**config.mk**
```make
export PLATFORM = asap7
export DESIGN_NAME = alu_arbiter
export DESIGN_NICKNAME = d
export VERILOG_FILES = /design/src/rtl/alu_arbiter_pkg.sv /design/src/rtl/alu_arbiter_rr_arb2.sv /design/src/rtl/alu_arbiter.sv
export SDC_FILE = /design/constraint.sdc
export NUM_CORES = 1
export LEC_CHECK = 0
export BUFFER_PORTS_ARGS = -buffer_cell BUFx2_ASAP7_75t_R
export CAP_MARGIN = 30
export CORE_ASPECT_RATIO = 0.75
export CORE_MARGIN = 1
export CORE_UTILIZATION = 43
export CORNER = WC
export CTS_BUF_LIST = BUFx8_ASAP7_75t_R
export DETAILED_ROUTE_END_ITERATION = 8
export PLACE_DENSITY = 0.7
export SLEW_MARGIN = 20
export SYNTH_ARGS = -nofsm -noshare
export SYNTH_HDL_FRONTEND = slang
export SYNTH_SLANG_ARGS = --single-unit
```
**constraint.sdc**
```tcl
# times in ps, capacitances in fF
create_clock -name clk_i -period 540 [get_ports clk_i]
set_input_delay 27 -clock clk_i [delete_from_list [all_inputs] [get_ports clk_i]]
set_output_delay 27 -clock clk_i [all_outputs]
set_load 3 [all_outputs]
```
**src/rtl/alu_arbiter_pkg.sv**
```systemverilog
// Shared constants for the two-port ALU arbiter: widths, opcodes, FSM encoding.
package alu_arbiter_pkg;

    localparam int DATA_W = 8;
    localparam int SEL_W  = 3;

    localparam logic [SEL_W-1:0] OP_FWD = 3'b000;
    localparam logic [SEL_W-1:0] OP_ADD = 3'b001;
    localparam logic [SEL_W-1:0] OP_AND = 3'b010;
    localparam logic [SEL_W-1:0] OP_OR  = 3'b011;

    typedef enum logic [1:0] {
        ST_IDLE = 2'd0,
        ST_EXEC = 2'd1,
        ST_RESP = 2'd2
    } state_e;

    // Anything above OP_OR is accepted but answered with an error, never executed.
    function automatic logic op_is_legal(input logic [SEL_W-1:0] op);
        return op <= OP_OR;
    endfunction

endpackage

```
**src/rtl/alu_arbiter_rr_arb2.sv**
```systemverilog
// Two-requester round-robin grant; the last-grant pointer moves only when a grant is issued.
module rr_arb2 (
    input  logic       clk_i,
    input  logic       rst_ni,
    input  logic [1:0] req_i,
    input  logic       en_i,
    output logic [1:0] gnt_o,
    output logic       gnt_id_o
);

    logic last_q;

    always_comb begin
        gnt_o = 2'b00;
        if (en_i) begin
            if (req_i == 2'b11) gnt_o = last_q ? 2'b01 : 2'b10;
            else                gnt_o = req_i;
        end
    end

    assign gnt_id_o = gnt_o[1];

    // Reset points at port 1 so port 0 wins the first tie.
    always_ff @(posedge clk_i or negedge rst_ni) begin
        if (!rst_ni)     last_q <= 1'b1;
        else if (|gnt_o) last_q <= gnt_o[1];
    end

endmodule

```
**src/rtl/alu_arbiter.sv**
```systemverilog
// Shares one external combinational ALU between two request/response ports (IDLE -> EXEC -> RESP).
module alu_arbiter #(
    parameter int DATA_W = alu_arbiter_pkg::DATA_W,
    parameter int SEL_W  = alu_arbiter_pkg::SEL_W
) (
    input  logic              clk_i,
    input  logic              rst_ni,
    input  logic              req0_valid_i,
    output logic              req0_ready_o,
    input  logic [SEL_W-1:0]  req0_op_i,
    input  logic [DATA_W-1:0] req0_a_i,
    input  logic [DATA_W-1:0] req0_b_i,
    input  logic              req1_valid_i,
    output logic              req1_ready_o,
    input  logic [SEL_W-1:0]  req1_op_i,
    input  logic [DATA_W-1:0] req1_a_i,
    input  logic [DATA_W-1:0] req1_b_i,
    output logic              rsp0_valid_o,
    input  logic              rsp0_ready_i,
    output logic              rsp1_valid_o,
    input  logic              rsp1_ready_i,
    output logic [DATA_W-1:0] rsp_data_o,
    output logic              rsp_err_o,
    output logic [DATA_W-1:0] alu_data1_o,
    output logic [DATA_W-1:0] alu_data2_o,
    output logic [SEL_W-1:0]  alu_select_o,
    input  logic [DATA_W-1:0] alu_result_i
);

    import alu_arbiter_pkg::*;

    state_e            state_q, state_d;
    logic [1:0]        gnt;
    logic              gnt_id;
    logic              acc_en;
    logic              gnt_q;
    logic              err_q;
    logic [SEL_W-1:0]  acc_op;
    logic [DATA_W-1:0] acc_a, acc_b;
    logic              rsp_take;
    logic [DATA_W-1:0] alu_d1_q, alu_d2_q, rsp_data_q;
    logic [SEL_W-1:0]  alu_sel_q;
    logic              rsp_err_q;

    // Grants are masked while reset is held so READY stays low immediately.
    assign acc_en = (state_q == ST_IDLE) && rst_ni;

    rr_arb2 u_arb (
        .clk_i    (clk_i),
        .rst_ni   (rst_ni),
        .req_i    ({req1_valid_i, req0_valid_i}),
        .en_i     (acc_en),
        .gnt_o    (gnt),
        .gnt_id_o (gnt_id)
    );

    assign acc_op   = gnt_id ? req1_op_i : req0_op_i;
    assign acc_a    = gnt_id ? req1_a_i  : req0_a_i;
    assign acc_b    = gnt_id ? req1_b_i  : req0_b_i;
    assign rsp_take = gnt_q  ? rsp1_ready_i : rsp0_ready_i;

    always_ff @(posedge clk_i or negedge rst_ni) begin
        if (!rst_ni) state_q <= ST_IDLE;
        else         state_q <= state_d;
    end

    always_comb begin
        state_d      = state_q;
        req0_ready_o = gnt[0];
        req1_ready_o = gnt[1];
        rsp0_valid_o = 1'b0;
        rsp1_valid_o = 1'b0;
        unique case (state_q)
            ST_IDLE: if (|gnt) state_d = ST_EXEC;
            ST_EXEC: state_d = ST_RESP;
            ST_RESP: begin
                rsp0_valid_o = !gnt_q;
                rsp1_valid_o = gnt_q;
                if (rsp_take) state_d = ST_IDLE;
            end
            default: state_d = ST_IDLE;
        endcase
    end

    // ALU operand registers double as the request capture; illegal ops leave
    // the operands untouched and park the select at OP_FWD.
    always_ff @(posedge clk_i or negedge rst_ni) begin
        if (!rst_ni) begin
            gnt_q      <= 1'b0;
            err_q      <= 1'b0;
            alu_d1_q   <= '0;
            alu_d2_q   <= '0;
            alu_sel_q  <= OP_FWD;
            rsp_data_q <= '0;
            rsp_err_q  <= 1'b0;
        end else begin
            if (|gnt) begin
                gnt_q <= gnt_id;
                err_q <= !op_is_legal(acc_op);
                if (op_is_legal(acc_op)) begin
                    alu_d1_q  <= acc_a;
                    alu_d2_q  <= acc_b;
                    alu_sel_q <= acc_op;
                end else begin
                    alu_sel_q <= OP_FWD;
                end
            end
            if (state_q == ST_EXEC) begin
                rsp_data_q <= err_q ? '0 : alu_result_i;
                rsp_err_q  <= err_q;
            end
        end
    end

    assign alu_data1_o  = alu_d1_q;
    assign alu_data2_o  = alu_d2_q;
    assign alu_select_o = alu_sel_q;
    assign rsp_data_o   = rsp_data_q;
    assign rsp_err_o    = rsp_err_q;

endmodule

```
Yosys cells after proc, flatten, opt, wreduce, memory -nomap -nowiden --
Index checks and enable logic that the tools add are counted.
Word-level totals: bits in registers 33, bits of input ports 52, logic and storage cells 36, output and inout port bits 32
Cells by class: reduce and logical (&&, ||, !) cells 7, eq/ne operators 5, magnitude comparators 1, multiplexer cells 14
Operator list (count):
- 2-to-1 mux 8 bit | 3
- 2-to-1 mux 2 bit | 5
- 2-to-1 mux 3 bit | 2
- one-hot mux 2 bit (3 select lines) | 1
- equality test 2 bit (second input constant) | 2
- AND reduction 2 bit | 2
- <= comparator 3 x 2 -> 1 bit (second input constant) | 1
- 2-to-1 mux 1 bit | 3
- equality test 2 x 1 -> 1 bit (second input constant) | 1
- logical NOT 1 bit | 2
- logical NOT 2 bit | 1
- inequality test 2 x 1 -> 1 bit (second input constant) | 1
- inequality test 2 bit (second input constant) | 1
- OR reduction 2 bit | 1
- logical AND 1 bit | 1

Logic depth before layout (Yosys ltp) --
Gate-level depths: netlist of the first run.
depth in word-level cells 6, depth in mapped cells 8

By module --
Synthesis of the first run repeated with hierarchy kept, for this count alone.
Unflattened totals: cells, all modules 193, area total of the unflattened synthesis 25.209 um^2
By module, submodules not included:
- alu_arbiter | cells each 182, area an instance 23.926 um^2, times used 1, sequential area each 11.751 um^2
- rr_arb2 | cells each 11, area an instance 1.283 um^2, times used 1, sequential area each 0.379 um^2

Worst setup path before layout of the first run --
Ideal clock, no wire load.
path kind reg-to-reg, start reg state_q[0], end reg alu_d1_q[5] (netlist: alu_data1_o[5]), clock period less this slack 417.6 ps, library setup time 37.8 ps, cell stages (with the launch flop) 7, required time 502.2 ps, arrival time 379.8 ps, buffers on the path 1, setup slack 122.4 ps, cell sequence DFFASRHQNx1 NAND3x2 AO211x2 AOI221x1 BUFx6f OA211x2 AOI21x1
On the way: longest elaborated chain between the ends 6, elaborated cells between the ends (all ways) 8
Ends and longest elaborated chain:
- from (decl) | line alu_arbiter.sv:32 | state_e state_q, state_d;
- from (signal assigned) | line alu_arbiter.sv:64 | else state_q <= state_d;
- logical NOT 2 bit (*) | line alu_arbiter.sv:46 | assign acc_en = (state_q == ST_IDLE) && rst_ni;
- logical AND 1 bit (*) | line alu_arbiter.sv:46
- 2-to-1 mux 2 bit (*) | line alu_arbiter_rr_arb2.sv:15 | if (en_i) begin
- 2-to-1 mux 3 bit | line alu_arbiter.sv:57 | assign acc_op = gnt_id ? req1_op_i : req0_op_i;
- <= comparator 3 x 2 -> 1 bit | line alu_arbiter_pkg.sv:20 | return op <= OP_OR;
- AND reduction 2 bit (no line)
- to (signal assigned) | line alu_arbiter.sv:91 | alu_d1_q <= '0;
- to (signal assigned) | line alu_arbiter.sv:101 | alu_d1_q <= acc_a;
- to (decl) | line alu_arbiter.sv:41 | logic [DATA_W-1:0] alu_d1_q, alu_d2_q, rsp_data_q;
Mark *: on every way between the ends. The rest lies on a longest branch, timed or not. A chain may end at the register's enable or synchronous reset.

Worst setup path after layout of the first run --
start reg state_q[1], end out req1_ready_o
On the way: longest elaborated chain between the ends 3
Ends and longest elaborated chain:
- logical NOT 2 bit | line alu_arbiter.sv:46
- logical AND 1 bit | line alu_arbiter.sv:46
- 2-to-1 mux 2 bit | line alu_arbiter_rr_arb2.sv:15
- to (decl) | line alu_arbiter.sv:14 | output logic req1_ready_o,
Every way passes these cells.

==> impl_metrics.py, run 1 <==
metrics = {
    "yosys": {
        "yosys.area.top_type": "DFFASRHQNx1",
        "synthTopCellsByArea": "DFFASRHQNx1, INVx1, OA211x2, AOI21x1, NAND2x1",
        "synth_warnings": 1,
        "yosysTopAreaCellShare_pct": 48.0,
        "synthCells": 188,
        "syn_avg_cell_area_sq_um": 0.134,
        "synth_seq_cells": 32,
        "yosysSeqAreaShare_pct": 48.0,
        "netlist_area_sq_um": 25.3,
        "ys_types": 22,
    },
    "pwr": {
        "p_switching_uw": 111,
        "power_density_nw_per_um2": 8590,
        "power_uw": 299,
        "clock_power_share_pct": 18.3,
        "p_int_uw": 187,
        "power_leakage_uw": 0.340,
        "p_comb_share_pct": 42.7,
        "p_sw_share_pct": 37.2,
        "ir_worst_vdd_mv": 1.98,
        "pwr-share-seq_pct": 38.9,
    },
    "grt": {
        "overflow": 0,
        "grt_pass1_wl_um": 860,
        "track_usage_pct": 7.22,
        "grt_max_degree": 33,
        "grt_pass1_vias": 1838,
    },
    "clock_network": {
        "clk_latency_ps": 67,
        "path_clk_slew_ps": 21,
        "root_buffer": "BUFx8",
        "htree_levels": 2,
        "cts_tree": "built",
        "cts_resized": 0,
        "clockBufferDepth": 2,
        "numClockSinks": 32,
        "cts_buffers": 5,
        "holdBufCountCts": 0,
    },
    "setup_path": {
        "r2r_start": "state_q[1]",
        "slowest_delay_ps": 130,
        "rrSetupSlack_ps": 60,
        "cpMaxStageDelayCell": "DFFASRHQNx1",
        "endpoint": "req1_ready_o",
        "cp_top_family": "buffers and inverters",
        "worstPathArrival_ps": 458,
        "worstSetupPathType": "reg2out",
        "start_kind": "flop",
        "r2r.worst_path.cells": 6,
        "cp-end-kind": "primary output",
        "path_depth": 5,
        "crit_chain": "NAND3x2 -> AO211x2 -> BUFx6f -> INVx1 -> BUFx2",
        "cp-startpoint": "state_q[1]",
        "r2r_end": "alu_data2_o[5]",
        "path_buf_inv": 3,
        "cp.required_ps": 513,
        "critPathMaxFanout": 28,
    },
    "sta": {
        "fmax_mhz": 2060,
        "worst_pin_slew_ps": 221,
        "slew_viol_final": 0,
        "grt_setup_unrepaired": "no",
        "slew_headroom_pct": 31.1,
        "fin_crit_ps": 485,
        "fin_worst_skew_ps": 3.19,
        "worst_hold_slack_ps": 8.39,
        "setup_viol": 0,
        "min_period_over_period_pct": 89.8,
        "hold_viol_final": 0,
    },
    "drt": {
        "via_per_inst": 5.77,
        "final_antenna_net_count": 0,
        "drc": 0,
        "num_vias": 2037,
        "wl_um": 547,
        "wl_per_cell_um": 1.55,
        "drtIter0Drc": 61,
        "first_pass_iters": 3,
    },
    "hold_path": {
        "min_from": "alu_result_i[7]",
        "worstHoldPathType": "in2reg",
        "whs_path_depth": 3,
    },
    "floorplan": {
        "die_h_um": 8.64,
        "coreArea_sq_um": 57.0,
        "rows": 24,
        "die_area_sq_um": 93.7,
        "start_util_pct": 44.3,
        "fp.dieW_um": 10.8,
        "ios": 84,
    },
    "placed_design": {
        "gp_congestion": 0.536,
        "dpl-instance-area_sq_um": 33.3,
        "dp_hpwl_um": 421,
        "post-place-cells": 343,
        "io_buffers": 82,
    },
    "status": {
        "status": "finished, final reports clean",
    },
    "cells_and_area": {
        "nFillCells": 338,
        "stdcell_count": 353,
        "design_area_sq_um": 34.8,
        "syn2layout_area_growth_pct": 37.9,
        "final_nets": 356,
        "utilization_pct": 61.0,
        "num_antenna_cells": 0,
        "final_common_cell": "BUFx2",
        "final_cell_mix": "BUFx2, INVx1, DFFASRHQNx1, TIEHIx1",
        "final_layout_size_suffix_gt1_share_pct": 41.0,
    },
    "flow_run": {
        "cap_violations": 0,
    },
}
==> stage by stage <==
stage | TNS (ps) | setup slack (ps)
2_1_floorplan | 0 | 122
3_3_place_gp | 0 | 1.68
3_5_place_dp | -78.0 | -6.89
4_1_cts | 0 | 52.2
5_1_grt | 0 | 37.5
6_report | 0 | 55.0
==> power by group through the flow <==
stage,Clock (uW),Sequential [uW],Combinational (uW)
floorplan,0,112,95.5
global placement,0,118,127
detailed placement,0,118,128
CTS,55.3,117,129
global route,57.1,118,135
finish,54.8,116,128
==> logic make-up after synthesis <==
kind of cell	synth area share, %
AO/OA/AOI/OAI	25.1
buffers and inverters	13.3
flip-flops	48.0
other	0.346
AND/OR/NAND/NOR	13.3
==> registers in the layout (all words and copies together) (netlist names) <==
register,count
rsp_data_o,8
rsp_err_o,1
alu_data2_o,8
state_q,2
u_arb.last_q,1
alu_select_o,2
gnt_q,1
err_q,1
alu_data1_o,8
==> worst reg2reg max path, stage delays in order (launching register included) <==
cell and delay (ps):
DFFASRHQNx1 130, NAND3x2 43, AO211x2 78, BUFx6f 64, AO221x1 72, BUFx2 59
AOI21x1 25
==> Yosys cell counts (all sizes together) <==
master,count
AND2,4
AND3,11
AO21,12
AO211,1
AO22,2
AO221,1
AOI21,16
AOI221,1
BUF,11
DFFASRHQN,32
INV,52
NAND2,18
NAND3,1
OA21,2
OA211,18
OAI21,2
OR3,2
TIEHI,1
TIELO,1
==> timing repair <==
action,CTS,global route
hold endpoints to repair,0,0
setup buffers,2,0
setup endpoints to repair,16,0
==> layer usage <==
layer	GRT usage, %	routed length (um)
M2	16.7	215
M3	11.1	220
M6	0	0
M7	0	0
M5	4.23	43
M4	4.09	66
==> area by class of cell <==
type	count	area, sq um	share of cell area (%)
clock buffer	7	1.22	3.52
clock inverter	1	0.0729	0.209
inverter	52	2.27	6.53
multi-input combinational	91	9.68	27.8
sequential	32	12.1	34.8
tap	48	1.40	4.02
tie	33	1.44	4.15
timing repair buffer	89	6.59	18.9
==> how the worst min path moves through the flow <==
stage                               end
after floorplan            u_arb.last_q
after global placement    rsp_data_o[7]
after detailed placement  rsp_data_o[7]
after CTS                 rsp_data_o[7]
after global routing      rsp_data_o[1]
final                     rsp_data_o[7]
(Power assumes the default switching activity.)
==> inputs of run 2 (changes only) <==
--- a/config.mk
+++ b/config.mk
@@ -5,6 +5,7 @@
 export SDC_FILE = /design/constraint.sdc
 export NUM_CORES = 1
 export LEC_CHECK = 0
+export ABC_AREA = 1
 export BUFFER_PORTS_ARGS = -buffer_cell BUFx2_ASAP7_75t_R
 export CAP_MARGIN = 30
 export CORE_ASPECT_RATIO = 0.75
@@ -13,7 +14,8 @@
 export CORNER = WC
 export CTS_BUF_LIST = BUFx8_ASAP7_75t_R
 export DETAILED_ROUTE_END_ITERATION = 8
-export PLACE_DENSITY = 0.7
+export PLACE_DENSITY = 0.68
+export RECOVER_POWER = 50
 export SLEW_MARGIN = 20
 export SYNTH_ARGS = -nofsm -noshare
 export SYNTH_HDL_FRONTEND = slang
==> impl_metrics.py, run 2 <==
metrics = {
    "status": {
        "status": "finished, final reports clean",
    },
    "grt": {
        "grt_pass1_vias": 2167,
        "overflow": 0,
        "track_usage_pct": 7.39,
        "grt_pass1_wl_um": 999,
        "grt_max_degree": 23,
    },
    "setup_path": {
        "r2r_start": "state_q[0]",
        "path_buf_inv": 2,
        "cp-end-kind": "primary output",
        "r2r.worst_path.cells": 6,
        "start_kind": "flop",
        "rrSetupSlack_ps": 91,
        "r2r_end": "alu_data1_o[3]",
        "critPathMaxFanout": 13,
        "cp.required_ps": 513,
        "worstPathArrival_ps": 446,
        "cp_top_family": "simple AND/OR/NAND/NOR gates",
        "worstSetupPathType": "reg2out",
        "crit_chain": "NAND3x1 -> NOR2x2 -> BUFx6f -> BUFx2",
        "slowest_delay_ps": 119,
        "cpMaxStageDelayCell": "DFFASRHQNx1",
    },
    "floorplan": {
        "die_area_sq_um": 105,
        "rows": 26,
        "start_util_pct": 44.1,
        "die_h_um": 9.14,
        "coreArea_sq_um": 66.3,
        "ios": 84,
        "fp.dieW_um": 11.5,
    },
    "placed_design": {
        "dp_hpwl_um": 478,
        "io_buffers": 82,
        "place_ws_ps": 89.9,
        "dpl-instance-area_sq_um": 37.8,
        "gp_congestion": 0.549,
    },
    "sta": {
        "fin_tns_setup_ps": 0,
        "slew_viol_final": 0,
        "slew_headroom_pct": 53.6,
        "fin_worst_skew_ps": 2.36,
        "hold_viol_final": 0,
        "worst_pin_slew_ps": 149,
        "worst_hold_slack_ps": 3.15,
        "grt_setup_unrepaired": "no",
        "min_period_over_period_pct": 87.6,
        "fmax_mhz": 2110,
        "setup_viol": 0,
        "fin_ws_ps": 67.0,
        "fin_crit_ps": 473,
    },
    "hold_path": {
        "worstHoldPathType": "in2async",
    },
    "yosys": {
        "ys_types": 23,
        "syn_avg_cell_area_sq_um": 0.133,
        "synth_commonest_cells": "NAND2x1, INVx1, DFFASRHQNx1",
        "synth_seq_cells": 32,
        "ys.flop_type": "DFFASRHQNx1",
        "synth_warnings": 1,
        "synthCells": 220,
        "yosysTopAreaCellShare_pct": 41.5,
        "async_reset_ff_share_pct": 100,
        "yosysMostFrequentCell": "NAND2x1",
        "netlist_area_sq_um": 29.2,
        "yosysSeqAreaShare_pct": 41.5,
        "synthTopCellsByArea": "DFFASRHQNx1, NAND2x1, OAI21x1, INVx1, NAND2x2",
        "yosys.area.top_type": "DFFASRHQNx1",
    },
    "drt": {
        "wl_m3_um": 258,
        "via_per_inst": 5.59,
        "final_antenna_net_count": 0,
        "num_vias": 2253,
        "wl_per_cell_um": 1.51,
        "drc": 0,
        "wl_m4_um": 67,
        "wl_um": 609,
        "first_pass_iters": 2,
        "drtIter0Drc": 36,
        "wl_m2_um": 240,
    },
    "pwr": {
        "power_leakage_uw": 0.359,
        "p_switching_uw": 127,
        "pwr-share-seq_pct": 32.3,
        "p_sw_share_pct": 41.1,
        "power_density_nw_per_um2": 7750,
        "clock_power_share_pct": 15.7,
        "ir_worst_vdd_mv": 2.18,
        "p_comb_share_pct": 52.0,
        "p_int_uw": 181,
    },
    "cells_and_area": {
        "utilization_pct": 60.1,
        "final_nets": 402,
        "syn2layout_area_growth_pct": 36.3,
        "num_antenna_cells": 0,
        "final_common_cell": "BUFx2",
        "final_cell_mix": "BUFx2, NAND2x1, INVx1",
        "nFillCells": 390,
        "final_layout_size_suffix_gt1_share_pct": 35.3,
        "design_area_sq_um": 39.9,
    },
    "clock_network": {
        "cts_tree": "built",
        "cts_resized": 0,
        "root_buffer": "BUFx8",
        "path_clk_slew_ps": 20,
        "clockBufferDepth": 2,
        "cts_buffers": 5,
        "htree_levels": 2,
        "post-cts-setup-buffer-count": 0,
        "numClockSinks": 32,
        "clk_latency_ps": 65,
    },
    "flow_run": {
        "cap_violations": 0,
    },
}
[run 2: cell count changes in the layout (fill, tap and decap cells not counted), moves of 11 or more]
| cell | change |
|---|---|
| NAND2x2 | +11 |
| NAND2x1 | +57 |
| OAI21x1 | +21 |
| OA211x2 | -18 |
| INVx1 | -13 |
[run 2: worst register-to-register path: stages (launching register included)]
cell,delay (ps)
DFFASRHQNx1,119
NAND3x1,83
NOR2x2,73
NAND2x1,37
INVx2,63
OAI21x1,50
NAND2x2,18
[run 2: routing by layer]
layer | track usage (%) | share of wire, % | vias up
M1 | - | - | 895
M2 | 17.2 | 39 | 1157
M3 | 12.5 | 42 | 149
M4 | 3.13 | 11 | 52
M5 | 3.80 | 7.1 | 0
M6 | 0 | 0 | 0
M7 | 0 | 0 | -
[run 2: cell families after synthesis]
family / share of synthesized area, %
other: 0.299
AO/OA/AOI/OAI: 17.7
buffers and inverters: 8.97
AND/OR/NAND/NOR: 31.5
flip-flops: 41.5
[run 2: repair_timing]
item | 4_1_cts | 5_1_grt
hold buffers | 13 | 0
hold endpoints to repair | 20 | 0
setup endpoints to repair | 0 | 0
[run 2: how the worst max path moves through the flow]
stage / start / endpoint / cells after the start
after floorplan: state_q[0] / alu_data1_o[3] / 8
after CTS: state_q[0] / req1_ready_o / 4
after global routing: state_q[0] / req1_ready_o / 4
after detailed placement: state_q[0] / alu_data1_o[3] / 6
final: state_q[0] / req1_ready_o / 4
after global placement: state_q[0] / alu_data2_o[2] / 6
[run 2: power by group through the flow]
stage | Clock (uW) | Sequential (uW) | Combinational [uW]
finish | 48.4 | 99.9 | 161
global route | 51.0 | 101 | 170
CTS | 49.2 | 100 | 163
detailed placement | 0 | 101 | 161
global placement | 0 | 101 | 160
floorplan | 0 | 100 | 119
[run 2: through the flow]
step           total power [uW]  std cells
2_1_floorplan               219        251
5_1_grt                     322        403
3_5_place_dp                262        382
6_report                    309        403
4_1_cts                     312        403
3_3_place_gp                261        382
[run 2: final cells by class]
cell class	instances	area, sq um	area share (%)
multi-input cells	139	14.4	36.1
flip-flops and latches	32	12.1	30.4
repair buffers	99	7.44	18.6
inverters	40	1.81	4.53
well taps	52	1.52	3.80
tie cells	33	1.44	3.62
clock buffers	6	1.05	2.63
clock inverters	2	0.0875	0.219
==> inputs of run 3 (changes only) <==
--- a/config.mk
+++ b/config.mk
@@ -14,7 +14,7 @@
 export CORNER = WC
 export CTS_BUF_LIST = BUFx8_ASAP7_75t_R
 export DETAILED_ROUTE_END_ITERATION = 8
-export PLACE_DENSITY = 0.68
+export PLACE_DENSITY = 0.71
 export RECOVER_POWER = 50
 export SLEW_MARGIN = 20
 export SYNTH_ARGS = -nofsm -noshare
==> constraint.sdc (replaced) <==
# times in ps, capacitances in fF
create_clock -name clk_i -period 401 [get_ports clk_i]
set_input_delay 20.05 -clock clk_i [delete_from_list [all_inputs] [get_ports clk_i]]
set_output_delay 20.05 -clock clk_i [all_outputs]
set_load 3 [all_outputs]
==> impl_metrics.py, run 3 (synthesized netlist as in run 2, its figures left out) <==
metrics = {
    "sta": {
        "slew_headroom_pct": 40.4,
        "hold_viol_final": 0,
        "min_period_over_period_pct": 97.2,
        "slew_viol_final": 0,
        "fin_ws_ps": 11.4,
        "worst_pin_slew_ps": 191,
        "fin_worst_skew_ps": 3.53,
        "fmax_mhz": 2570,
        "setup_viol": 0,
        "fin_crit_ps": 390,
    },
    "drt": {
        "drc": 0,
        "drtIter0Drc": 50,
        "num_vias": 2278,
        "wl_m4_um": 75,
        "wl_m2_um": 265,
        "wl_m3_um": 258,
        "final_antenna_net_count": 0,
        "first_pass_iters": 2,
        "wl_um": 634,
        "top_layer_used": "M5",
        "via_per_inst": 5.44,
        "wl_per_cell_um": 1.51,
    },
    "clock_network": {
        "path_clk_slew_ps": 23,
        "numClockSinks": 32,
        "cts_tree": "built",
        "htree_levels": 2,
        "clockBufferDepth": 2,
        "clk_latency_ps": 67,
        "cts_buffers": 5,
        "root_buffer": "BUFx8",
    },
    "floorplan": {
        "start_util_pct": 44.1,
        "die_h_um": 9.14,
        "die_area_sq_um": 105,
        "fp.dieW_um": 11.5,
        "ios": 84,
        "rows": 26,
        "coreArea_sq_um": 66.3,
    },
    "setup_path": {
        "cp.required_ps": 381,
        "start_kind": "flop",
        "worstPathArrival_ps": 370,
        "cp-end-kind": "primary output",
        "worstSetupPathType": "reg2out",
        "critPathMaxFanout": 6,
    },
    "status": {
        "status": "finished, final reports clean",
    },
    "grt": {
        "grt_max_degree": 29,
        "grt_pass1_wl_mm": 1.05,
        "overflow": 0,
        "track_usage_pct": 7.80,
        "grt_pass1_vias": 2194,
    },
    "placed_design": {
        "dp_hpwl_um": 496,
        "gp_congestion": 0.513,
        "place_ws_ps": 4.70,
        "io_buffers": 82,
    },
    "cells_and_area": {
        "utilization_pct": 62.4,
        "final_cell_mix": "BUFx2, NAND2x1, INVx1",
        "seq_area_sq_um": 12.1,
        "num_antenna_cells": 0,
        "final_layout_size_suffix_gt1_share_pct": 39.2,
        "syn2layout_area_growth_pct": 41.6,
        "nFillCells": 366,
        "multi_input_area_sq_um": 14.6,
        "final_common_cell": "BUFx2",
        "final_nets": 418,
    },
    "pwr": {
        "power_density_nw_per_um2": 10400,
        "ir_worst_vdd_mv": 2.88,
        "power_leakage_uw": 0.385,
    },
    "flow_run": {
        "cap_violations": 0,
    },
    "hold_path": {
        "worstHoldPathType": "in2reg",
    },
}
## run 3: worst paths after layout
kind                               from              to  slack, ps  cells after the start
min in group asynchronous        rst_ni   rsp_data_o[0]         13                      3
max                          state_q[0]    req1_ready_o         11                      4
min reg2reg                       err_q           err_q         85                      1
max in group asynchronous        rst_ni    u_arb.last_q        250                      3
max reg2reg                  state_q[0]  alu_data2_o[4]         18                      8
min                        req0_valid_i      state_q[0]          1                      3
## run 3: metrics by stage
step	power (uW)	std cells	TNS, ps	area, sq um	hold WS [ps]
6_report	430	419	0	41.4	1.50
3_3_place_gp	356	390	0	38.5	24.6
2_1_floorplan	296	251	-185	30.7	-22.8
5_1_grt	447	419	-0.646	41.4	3.03
3_5_place_dp	359	390	0	38.5	25.0
4_1_cts	427	414	0	41.0	0.752
## run 3: metal layers
layer | vias to the layer above | global-route usage [%]
M7 | - | 0
M6 | 0 | 0
M5 | 0 | 3.29
M4 | 44 | 3.61
M3 | 143 | 12.3
M2 | 1165 | 19.7
M1 | 926 | -
## run 3: layout make-up
cell class                 count  area share [%]
tie                           33            3.49
multi-input combinational    139            35.2
inverter                      40            4.37
clock buffer                   5            2.11
tap                           52            3.66
timing repair buffer         115            21.3
clock inverter                 3           0.528
sequential                    32            29.3
## run 3: report_power, final
| part | internal, uW | total, uW | switching (uW) |
|---|---|---|---|
| registers | 121 | 135 | 14.1 |
| logic | 93.7 | 232 | 138 |
| clock network | 35.4 | 63.3 | 27.9 |
| total | 250 | 430 | 180 |
## run 3: worst max-delay path, stage by stage, from the launching register on
cell and delay [ps]:
DFFASRHQNx1 119, NAND3x2 60, NOR2x2 32, BUFx2 47
BUFx2 42
## run 3: what timing repair did
action,in CTS,in global routing
gates resized for setup,1,0
pin swaps,1,1
endpoints found under the setup margin,1,2
setup buffers,2,5
endpoints found under the hold margin,15,0
hold buffers,14,0
